**src/rtl/stm_step_limiter_if.sv**
```systemverilog
// Beat stream into and out of stm_step_limiter: target intensity/phase in,
// slew-limited intensity/phase out with the transducer index of each output beat.
interface stm_step_limiter_if;
   logic [7:0] INTENSITY_IN;
   logic [7:0] PHASE_IN;
   logic       DIN_VALID;
   logic [7:0] INTENSITY_OUT;
   logic [7:0] PHASE_OUT;
   logic       DOUT_VALID;
   logic [7:0] DEBUG_IDX;

   modport master (
      output INTENSITY_IN, PHASE_IN, DIN_VALID,
      input  INTENSITY_OUT, PHASE_OUT, DOUT_VALID, DEBUG_IDX
   );

   modport slave (
      input  INTENSITY_IN, PHASE_IN, DIN_VALID,
      output INTENSITY_OUT, PHASE_OUT, DOUT_VALID, DEBUG_IDX
   );
endinterface

```
**src/rtl/stm_step_limiter.sv**
```systemverilog
// Per-transducer intensity/phase slew limiter with a DEPTH-entry previous-value RAM.
// Optional STM_STEP_LIMITER_STAT_EN adds CLAMP_CNT, a saturating count of clamped output beats.
module stm_step_limiter #(
   parameter int unsigned DEPTH = 249
) (
   input  logic              CLK,
   input  logic              RST_N,
   input  logic [7:0]        STEP_INTENSITY,
   input  logic [7:0]        STEP_PHASE,
   stm_step_limiter_if.slave io,
   output logic              BUSY
`ifdef STM_STEP_LIMITER_STAT_EN
   ,
   output logic [15:0]       CLAMP_CNT
`endif
);

   localparam int unsigned AW = (DEPTH > 1) ? $clog2(DEPTH) : 1;
   localparam int unsigned IW = $clog2(DEPTH + 1);

   typedef enum logic [1:0] {
      S_CLEAR,
      S_IDLE,
      S_STREAM
   } state_e;

   state_e          state_q, state_d;
   logic [IW-1:0]   idx_q, idx_d;
   logic [AW-1:0]   clr_addr_q, clr_addr_d;
   logic            busy_q, busy_d;
   logic [7:0]      step_int_q, step_int_d;
   logic [7:0]      step_ph_q, step_ph_d;
   logic            accept;
   logic [AW-1:0]   acc_idx;

   logic            s1_vld_q, s2_vld_q;
   logic [AW-1:0]   s1_idx_q, s2_idx_q;
   logic [7:0]      s1_int_q, s2_int_q;
   logic [7:0]      s1_ph_q, s2_ph_q;

   logic            out_vld_q;
   logic [7:0]      out_int_q, out_ph_q, out_idx_q;

   logic [15:0]     mem [DEPTH];
   logic [15:0]     rd_q;
   logic            mem_we;
   logic [AW-1:0]   mem_wa;
   logic [15:0]     mem_wd;

   logic [7:0]      cur_int, cur_ph;
   logic            int_up, int_clamp;
   logic [7:0]      int_mag, lim_int;
   logic [7:0]      ph_diff, ph_mag, lim_ph;
   logic            ph_neg, ph_clamp;

   always_ff @(posedge CLK or negedge RST_N) begin
      if (!RST_N) begin
         state_q    <= S_CLEAR;
         idx_q      <= '0;
         clr_addr_q <= '0;
         busy_q     <= 1'b1;
         step_int_q <= '0;
         step_ph_q  <= '0;
      end else begin
         state_q    <= state_d;
         idx_q      <= idx_d;
         clr_addr_q <= clr_addr_d;
         busy_q     <= busy_d;
         step_int_q <= step_int_d;
         step_ph_q  <= step_ph_d;
      end
   end

   always_comb begin
      state_d    = state_q;
      idx_d      = idx_q;
      clr_addr_d = clr_addr_q;
      busy_d     = busy_q;
      step_int_d = step_int_q;
      step_ph_d  = step_ph_q;
      accept     = 1'b0;
      acc_idx    = AW'(idx_q);
      case (state_q)
         S_CLEAR: begin
            if (clr_addr_q == AW'(DEPTH - 1)) begin
               state_d    = S_IDLE;
               busy_d     = 1'b0;
               clr_addr_d = '0;
            end else begin
               clr_addr_d = clr_addr_q + 1'b1;
            end
         end
         S_IDLE: begin
            if (io.DIN_VALID) begin
               step_int_d = STEP_INTENSITY;
               step_ph_d  = STEP_PHASE;
               accept     = 1'b1;
               acc_idx    = '0;
               idx_d      = IW'(1);
               state_d    = S_STREAM;
            end
         end
         S_STREAM: begin
            if (!io.DIN_VALID) begin
               idx_d   = '0;
               state_d = S_IDLE;
            end else if (idx_q < IW'(DEPTH)) begin
               // Index saturates at DEPTH so overlong bursts are dropped until DIN_VALID falls.
               accept = 1'b1;
               idx_d  = idx_q + 1'b1;
            end
         end
         default: state_d = S_CLEAR;
      endcase
   end

   always_ff @(posedge CLK or negedge RST_N) begin
      if (!RST_N) begin
         s1_vld_q  <= 1'b0;
         s1_idx_q  <= '0;
         s1_int_q  <= '0;
         s1_ph_q   <= '0;
         s2_vld_q  <= 1'b0;
         s2_idx_q  <= '0;
         s2_int_q  <= '0;
         s2_ph_q   <= '0;
         out_vld_q <= 1'b0;
         out_int_q <= '0;
         out_ph_q  <= '0;
         out_idx_q <= '0;
      end else begin
         s1_vld_q  <= accept;
         s1_idx_q  <= acc_idx;
         s1_int_q  <= io.INTENSITY_IN;
         s1_ph_q   <= io.PHASE_IN;
         s2_vld_q  <= s1_vld_q;
         s2_idx_q  <= s1_idx_q;
         s2_int_q  <= s1_int_q;
         s2_ph_q   <= s1_ph_q;
         out_vld_q <= s2_vld_q;
         if (s2_vld_q) begin
            out_int_q <= lim_int;
            out_ph_q  <= lim_ph;
            out_idx_q <= 8'(s2_idx_q);
         end
      end
   end

   // Write-back of beat i lands well before the next frame reads i (DEPTH >= 3), so no bypass.
   assign mem_we = (state_q == S_CLEAR) || s2_vld_q;
   assign mem_wa = (state_q == S_CLEAR) ? clr_addr_q : s2_idx_q;
   assign mem_wd = (state_q == S_CLEAR) ? 16'h0000 : {lim_int, lim_ph};

   always_ff @(posedge CLK) begin
      if (mem_we) begin
         mem[mem_wa] <= mem_wd;
      end
      rd_q <= mem[s1_idx_q];
   end

   assign {cur_int, cur_ph} = rd_q;

   always_comb begin
      int_up    = (s2_int_q >= cur_int);
      int_mag   = int_up ? (s2_int_q - cur_int) : (cur_int - s2_int_q);
      int_clamp = (int_mag > step_int_q);
      lim_int   = s2_int_q;
      if (int_clamp) begin
         lim_int = int_up ? (cur_int + step_int_q) : (cur_int - step_int_q);
      end

      // 0x80 is treated as +128 so the half-turn case always moves upward.
      ph_diff  = s2_ph_q - cur_ph;
      ph_neg   = ph_diff[7] && (ph_diff != 8'h80);
      ph_mag   = ph_neg ? (8'h00 - ph_diff) : ph_diff;
      ph_clamp = (ph_mag > step_ph_q);
      lim_ph   = s2_ph_q;
      if (ph_clamp) begin
         lim_ph = ph_neg ? (cur_ph - step_ph_q) : (cur_ph + step_ph_q);
      end
   end

`ifdef STM_STEP_LIMITER_STAT_EN
   logic [15:0] clamp_cnt_q;

   always_ff @(posedge CLK or negedge RST_N) begin
      if (!RST_N) begin
         clamp_cnt_q <= '0;
      end else if (s2_vld_q && (int_clamp || ph_clamp) && (clamp_cnt_q != '1)) begin
         clamp_cnt_q <= clamp_cnt_q + 1'b1;
      end
   end

   assign CLAMP_CNT = clamp_cnt_q;
`endif

   assign io.INTENSITY_OUT = out_int_q;
   assign io.PHASE_OUT     = out_ph_q;
   assign io.DOUT_VALID    = out_vld_q;
   assign io.DEBUG_IDX     = out_idx_q;
   assign BUSY             = busy_q;

endmodule

```
**src/flat_wrapper.sv**
```systemverilog
// flat-port wrapper written by rule: the top's interface ports become plain ports
module stm_step_limiter_flat 
#(
   parameter int unsigned DEPTH = 249
)
  (CLK, RST_N, STEP_INTENSITY, STEP_PHASE, BUSY, io_INTENSITY_IN, io_PHASE_IN, io_DIN_VALID, io_INTENSITY_OUT, io_PHASE_OUT, io_DOUT_VALID, io_DEBUG_IDX);
  stm_step_limiter_if io_i ();
  input  logic CLK;
  input  logic RST_N;
  input  logic [7:0] STEP_INTENSITY;
  input  logic [7:0] STEP_PHASE;
  output logic BUSY;
  input wire logic [$bits(io_i.INTENSITY_IN)-1:0] io_INTENSITY_IN;
  input wire logic [$bits(io_i.PHASE_IN)-1:0] io_PHASE_IN;
  input wire logic [$bits(io_i.DIN_VALID)-1:0] io_DIN_VALID;
  output wire logic [$bits(io_i.INTENSITY_OUT)-1:0] io_INTENSITY_OUT;
  output wire logic [$bits(io_i.PHASE_OUT)-1:0] io_PHASE_OUT;
  output wire logic [$bits(io_i.DOUT_VALID)-1:0] io_DOUT_VALID;
  output wire logic [$bits(io_i.DEBUG_IDX)-1:0] io_DEBUG_IDX;
  assign io_i.INTENSITY_IN = io_INTENSITY_IN;
  assign io_i.PHASE_IN = io_PHASE_IN;
  assign io_i.DIN_VALID = io_DIN_VALID;
  assign io_INTENSITY_OUT = io_i.INTENSITY_OUT;
  assign io_PHASE_OUT = io_i.PHASE_OUT;
  assign io_DOUT_VALID = io_i.DOUT_VALID;
  assign io_DEBUG_IDX = io_i.DEBUG_IDX;
  stm_step_limiter #(.DEPTH(DEPTH)) u_core (.CLK(CLK), .RST_N(RST_N), .STEP_INTENSITY(STEP_INTENSITY), .STEP_PHASE(STEP_PHASE), .io(io_i), .BUSY(BUSY));
endmodule
```
**config.mk**
```make
export PLATFORM = ihp-sg13g2
export DESIGN_NAME = stm_step_limiter_flat
export DESIGN_NICKNAME = d
export VERILOG_FILES = /design/src/rtl/stm_step_limiter_if.sv /design/src/rtl/stm_step_limiter.sv /design/src/flat_wrapper.sv
export SDC_FILE = /design/constraint.sdc
export NUM_CORES = 2
export LEC_CHECK = 0
export ABC_AREA = 0
export BUFFER_PORTS_ARGS = -buffer_cell sg13g2_buf_2
export CAP_MARGIN = 20
export CORE_ASPECT_RATIO = 0.8
export CORE_MARGIN = 20
export CORE_UTILIZATION = 56
export CTS_BUF_LIST = sg13g2_buf_16
export CTS_CLUSTER_DIAMETER = 50
export DETAILED_ROUTE_END_ITERATION = 7
export PLACE_DENSITY = 0.78
export SLEW_MARGIN = 25
export SYNTH_ARGS = -nofsm -noshare
export SYNTH_HDL_FRONTEND = slang
export SYNTH_SLANG_ARGS = --single-unit
```
**constraint.sdc**
```tcl
create_clock -name CLK -period 3 [get_ports CLK]
set_input_delay 0.6 -clock CLK [delete_from_list [all_inputs] [get_ports CLK]]
set_output_delay 0.6 -clock CLK [all_outputs]
set_load 0.005 [all_outputs]
```
### Word-level counts from Yosys, hierarchy flattened

Memories as Yosys holds them, arrays and structs flattened. A register that Yosys moved wholly into a read port is not among the register bits.
Cells that the tools add are included.

| storage, ports and cells | value |
|---|---|
| memories | 1 |
| output and inout bits | 26 |
| register bits | 110 |
| bits in writable memories | 3984 |
| word-level logic and storage cells | 74 |

Memories:

| name | depth | width | read ports | clocked after memory_dff | write ports | line | text |
|---|---|---|---|---|---|---|---|
| u_core.mem | 249 | 16 | 1 | 1 | 1 | stm_step_limiter.sv:44 | `logic [15:0] mem [DEPTH];` |

| cells by class | value |
|---|---|
| equal/unequal tests | 8 |
| $add $sub $neg | 10 |
| reductions and logical operators | 8 |
| mux-type cells | 25 |
| order comparisons | 4 |

Operators by type and width:

| kind | number |
|---|---|
| two-way mux 8 bit | 13 |
| subtractor 8 bit | 5 |
| adder 8 x 1 -> 8 bit, second input constant | 2 |
| adder 8 bit | 2 |
| greater-than comparator 8 bit | 2 |
| two-way mux 16 bit | 1 |
| one-hot mux 8 bit (2 select lines) | 1 |
| == test 8 bit, second input constant | 1 |
| >= comparator 8 bit | 1 |
| < comparator 8 bit, second input constant | 1 |
| != test 8 bit, second input constant | 1 |
| subtractor 1 x 8 -> 8 bit, first input constant | 1 |
| two-way mux 2 bit | 3 |
| one-hot mux 2 bit (3 select lines) | 1 |
| AND reduction 3 bit | 2 |
| two-way mux 1 bit | 5 |
| != test 2 bit, second input constant | 2 |
| AND reduction 2 bit | 2 |
| != test 3 x 2 -> 1 bit, second input constant | 1 |
| == test 2 x 1 -> 1 bit, second input constant | 1 |
| == test 2 bit, second input constant | 1 |
| zero test 2 bit | 1 |
| != test 2 x 1 -> 1 bit, second input constant | 1 |
| one-hot mux 1 bit (2 select lines) | 1 |
| 3 further kinds | 3 |

### Logic depth before layout (Yosys ltp)

| logic depth | value |
|---|---|
| depth in word-level cells | 7 |
| mapped depth | 27 |

### Least setup slack after synthesis

No wires, ideal clock.

| path | value |
|---|---|
| path type | register to register |
| start | reg u_core.s2_ph_q[0] |
| end | mem u_core.mem[0][7] |
| stages on the path, launching flop included | 26 |
| period minus slack after synthesis | 2.776 ns |
| data arrival time | 2.646 ns |
| setup slack | 0.224 ns |
| library setup time | 0.130 ns |
| cells stage by stage | dfrbpq_1 buf_8 nand2b_1 buf_4 a221oi_1 buf_2 nor3_1 nor4_2 buf_8 mux2_1 buf_4 a21o_1 buf_4 buf_16 a21oi_2 xnor2_1 buf_2 a221oi_1 a221oi_1 nand3_1 xnor2_1 mux2_2 buf_8 buf_16 buf_16 o21ai_1 |

| on the way | value |
|---|---|
| cells in the longest elaborated chain, start to end | 7 |

RTL lines:

| item | line | text |
|---|---|---|
| start, declared | stm_step_limiter.sv:39 | `logic [7:0] s1_ph_q, s2_ph_q;` |
| start signal, assigned | stm_step_limiter.sv:139 | `s2_ph_q <= s1_ph_q;` |
| subtractor 8 bit (*) | stm_step_limiter.sv:173 | `ph_diff = s2_ph_q - cur_ph;` |
| parallel branches: the longest is 4 deep, another holds subtractor 1 x 8 -> 8 bit | -- |  |
| two-way mux 8 bit (*) | stm_step_limiter.sv:178 | `if (ph_clamp) begin` |
| two-way mux 16 bit (*) | stm_step_limiter.sv:152 | `assign mem_wd = (state_q == S_CLEAR) ? 16'h0000 : {lim_int, lim_ph};` |
| end, declared | stm_step_limiter.sv:44 |  |

Mark *: on every way between the ends.

### Worst setup path in the final report

| path | value |
|---|---|
| start | reg u_core.s2_ph_q[0] |
| end | mem u_core.mem[72][6] |

Same word-level chain as after synthesis.

==> summary.txt <==
Worst relative slew slack: 59.3%
Max rail drop VDD: 38.5 mV
Clk sinks: 4110
Half-perimeter wire length after placement: 645000 um
Fin nets: 22800
Die height: 751 um
Top flop regs: u_core.mem x3984, u_core.rd_q x16
Syn avg cell area: 20.7 um^2
Final WL: 892000 um
Critical path class: flip-flop to flip-flop
CP Cell Sequence: nand2b_2 -> a221oi_1 -> buf_2 -> nor3_2 -> nor4_2 -> buf_2 -> xnor2_1 -> xnor2_1 -> buf_1 -> a21oi_1 -> nor2b_1 -> nor4_2 -> a21o_1 -> a221oi_1 -> buf_4 -> buf_8 -> and4_1 -> a21oi_2 -> buf_8 -> buf_16 -> buf_16 -> buf_4 -> buf_8 -> o21ai_1
Starting Density: 56.3%
Setup TNS: -700.18 ns
CP max FO: 8
Wire per inst: 38.7 um
Vias in the first global route: 150000
Largest net degree at the start of global routing: 17
I/O pin count: 61
1st-iter DRT viols: 12300
Core footprint: 0.628 mm^2
Mapped Cells: 17100
Crit path from: u_core.s2_ph_q[0]$_DFF_PN0_
Crit path depth: 24
Num tapcells: 0
Die Area: 0.697 mm^2
First-pass GRT wire length: 1260000 um
CP delay by family, top: buffers and inverters
Initial antenna violation count: 14
CTS tree: done
DR vias: 154000
Synth Register Bits: 4110
Final GP Congestion: 0.528
Synth-to-layout area growth: 22.7%
Max-fanout violation count: 9
Worst Tran Pin Value: 1.02 ns
Power Total: 215 mW
Commonest non-fill, non-tap cell in the layout: nand2_1
Placed inst area: 0.390 mm^2
WHS Path Cells: 0
Yosys warns: 1
Routed length on Metal3: 408000 um
CTS Buffer Depth: 4
Overall Global Routing Usage: 15.4%
Final Core Density: 69.2%
Hold wc startpoint: u_core.s1_vld_q$_DFF_PN0_
Slew Limit Fails: 0
Final hold vios: 0
Post-synthesis sequential area ratio: 56.9%
Crit path largest cell delay: 0.31 ns
CP endpoint kind: flip-flop
Worst-case reg-to-reg path depth: 24
Outcome: complete, but fails checks
Design area: 0.434 mm^2
Vias/cell: 6.69
Max-cap violation count: 0
Failing checks: max-fanout violations, negative setup slack
Metal2 WL: 410000 um
Commonest cells after routing, fill and taps aside: 4364 x nand2_1, 4121 x o21ai_1, 4105 x dfrbpq_1
Final ANT Viol Nets: 0
RR Startpoint: u_core.s2_ph_q[0]$_DFF_PN0_
Hold Slack: 0.190 ns
Port bufs: 60
TritonCTS buffer count: 690
Non-filler instance count after layout: 23000
Startpoint types: flip-flop
Hold Crit Class: flip-flop to flip-flop
Post-synth top area share: 56.9%
Final worst path period share: 114%
Fmax: 0.291 GHz
Metal4 Routed Length: 64900 um
CP max-delay cell: a221oi_1
Drt drc: 0
CTS H-tree lvls: 7
Worst Skew: 0.0255 ns
Worst EP arrival: 3.78 ns
GRT overflow: 0
Final worst slack: -0.431 ns
Reg with most FFs: u_core.mem
Mapped cell area: 0.354 mm^2
Pwr Density: 495 mW/mm^2
CP required: 3.34 ns
Share of layout cells above drive strength 1: 9.54%
Root Driver: buf_16
Setup Viol. Count Final: 3636
Leak pwr: 15800 nW
Row count: 187
Dpl ws: -0.615 ns
Pre-Repair DR Iteration Count: 5
Area leader, netlist: dfrbpq_1
Fill count: 25100
Count of different cell masters after synthesis: 42
Cells after DPL: 22000
Synth top area cells: dfrbpq_1 57%, mux4_1 14%, o21ai_1 11%
CP bufs+invs: 10
Max reg flops: 3984
Die W: 929 um
RSZ-0062 raised after global routing: true
Clock slew at reported path FFs: 0.03 ns
Fin crit period: 3.43 ns
Most used cell, CP: buf_8
Worst skew pair latency: 0.53 ns
==> area by class of cell <==
class,instances,area (um^2),share of cell area (%)
Sequential cell,4110,201000,46.4
Multi-Input combinational cell,10800,128000,29.5
Timing Repair Buffer,3157,38600,8.89
Clock buffer,789,35800,8.24
Tie cell,4000,29000,6.69
Clock inverter,137,982,0.226
Inverter,44,243,0.0560
Antenna cell,4,21.8,0.00502
==> worst reg2reg max path: cells and delay by family (launching register included) <==
family	cells	stage delay, ns
AO/OA/AOI/OAI	6	0.89
XOR/XNOR	2	0.25
buffers and inverters	10	1.17
flip-flops	1	0.17
AND/OR/NAND/NOR	6	0.78
==> cell families (layout without fill, tap and decap cells) <==
family,Yosys count,after routing,share of synthesized area (%)
AO/OA/AOI/OAI,4329,4329,11.2
XOR/XNOR,62,62,0.254
buffers and inverters,2148,4127,6.88
multiplexers,1351,1351,14.0
other,1,4004,0.00205
AND/OR/NAND/NOR,5066,5066,10.7
flip-flops,4110,4110,56.9
==> power by group <==
group	switching, mW	internal [mW]
logic	39.8	37.5
registers	1.43	79.3
clock network	18.7	38.4
total	59.9	155
==> Yosys cell counts (all sizes together) <==
| cell type | count |
|---|---|
| nand2 | 4366 |
| o21ai | 4121 |
| dfrbpq | 4110 |
| buf | 2104 |
| mux4 | 1257 |
| nand3 | 292 |
| a21oi | 161 |
| nor2 | 134 |
| mux2 | 94 |
| nor2b | 73 |
| nand2b | 53 |
| xnor2 | 49 |
| nor3 | 47 |
| inv | 44 |
| and2 | 38 |
| a221oi | 24 |
| a21o | 13 |
| xor2 | 13 |
| nand4 | 12 |
| or2 | 11 |
| a22oi | 10 |
| nand3b | 10 |
| nor4 | 9 |
| and3 | 8 |
| and4 | 5 |
| or3 | 5 |
| or4 | 3 |
| tiehi | 1 |
==> routing by layer <==
| metal | vias to the layer above | GRT usage (%) | part of all wire, % |
|---|---|---|---|
| Metal3 | 8070 | 26.2 | 46 |
| Metal2 | 74100 | 34.5 | 46 |
| Metal4 | 409 | 1.14 | 7.3 |
| Metal1 | 71700 | - | - |
| Metal5 | - | 0.434 | 1.1 |
==> timing repair <==
action	CTS	global route
pin swaps	160	112
endpoints found under the setup margin	3772	3989
hold buffers	19	0
endpoints found under the hold margin	19	0
setup buffers	89	61
resized for setup	299	199
==> path summary, 6_finish.rpt <==
| path | endpoint | slack (ns) |
|---|---|---|
| setup reg to reg | u_core.mem[72][6]$_DFFE_PP_ | -0.43 |
| hold / removal | u_core.s2_vld_q$_DFF_PN0_ | 0.19 |
| hold reg to reg | u_core.s2_vld_q$_DFF_PN0_ | 0.19 |
| min in group asynchronous | u_core.s2_int_q[7]$_DFF_PN0_ | 0.60 |
| max in group asynchronous | u_core.s1_idx_q[4]$_DFF_PN0_ | 1.73 |
| setup / recovery | u_core.mem[72][6]$_DFFE_PP_ | -0.43 |
(Power assumes the default switching activity.)
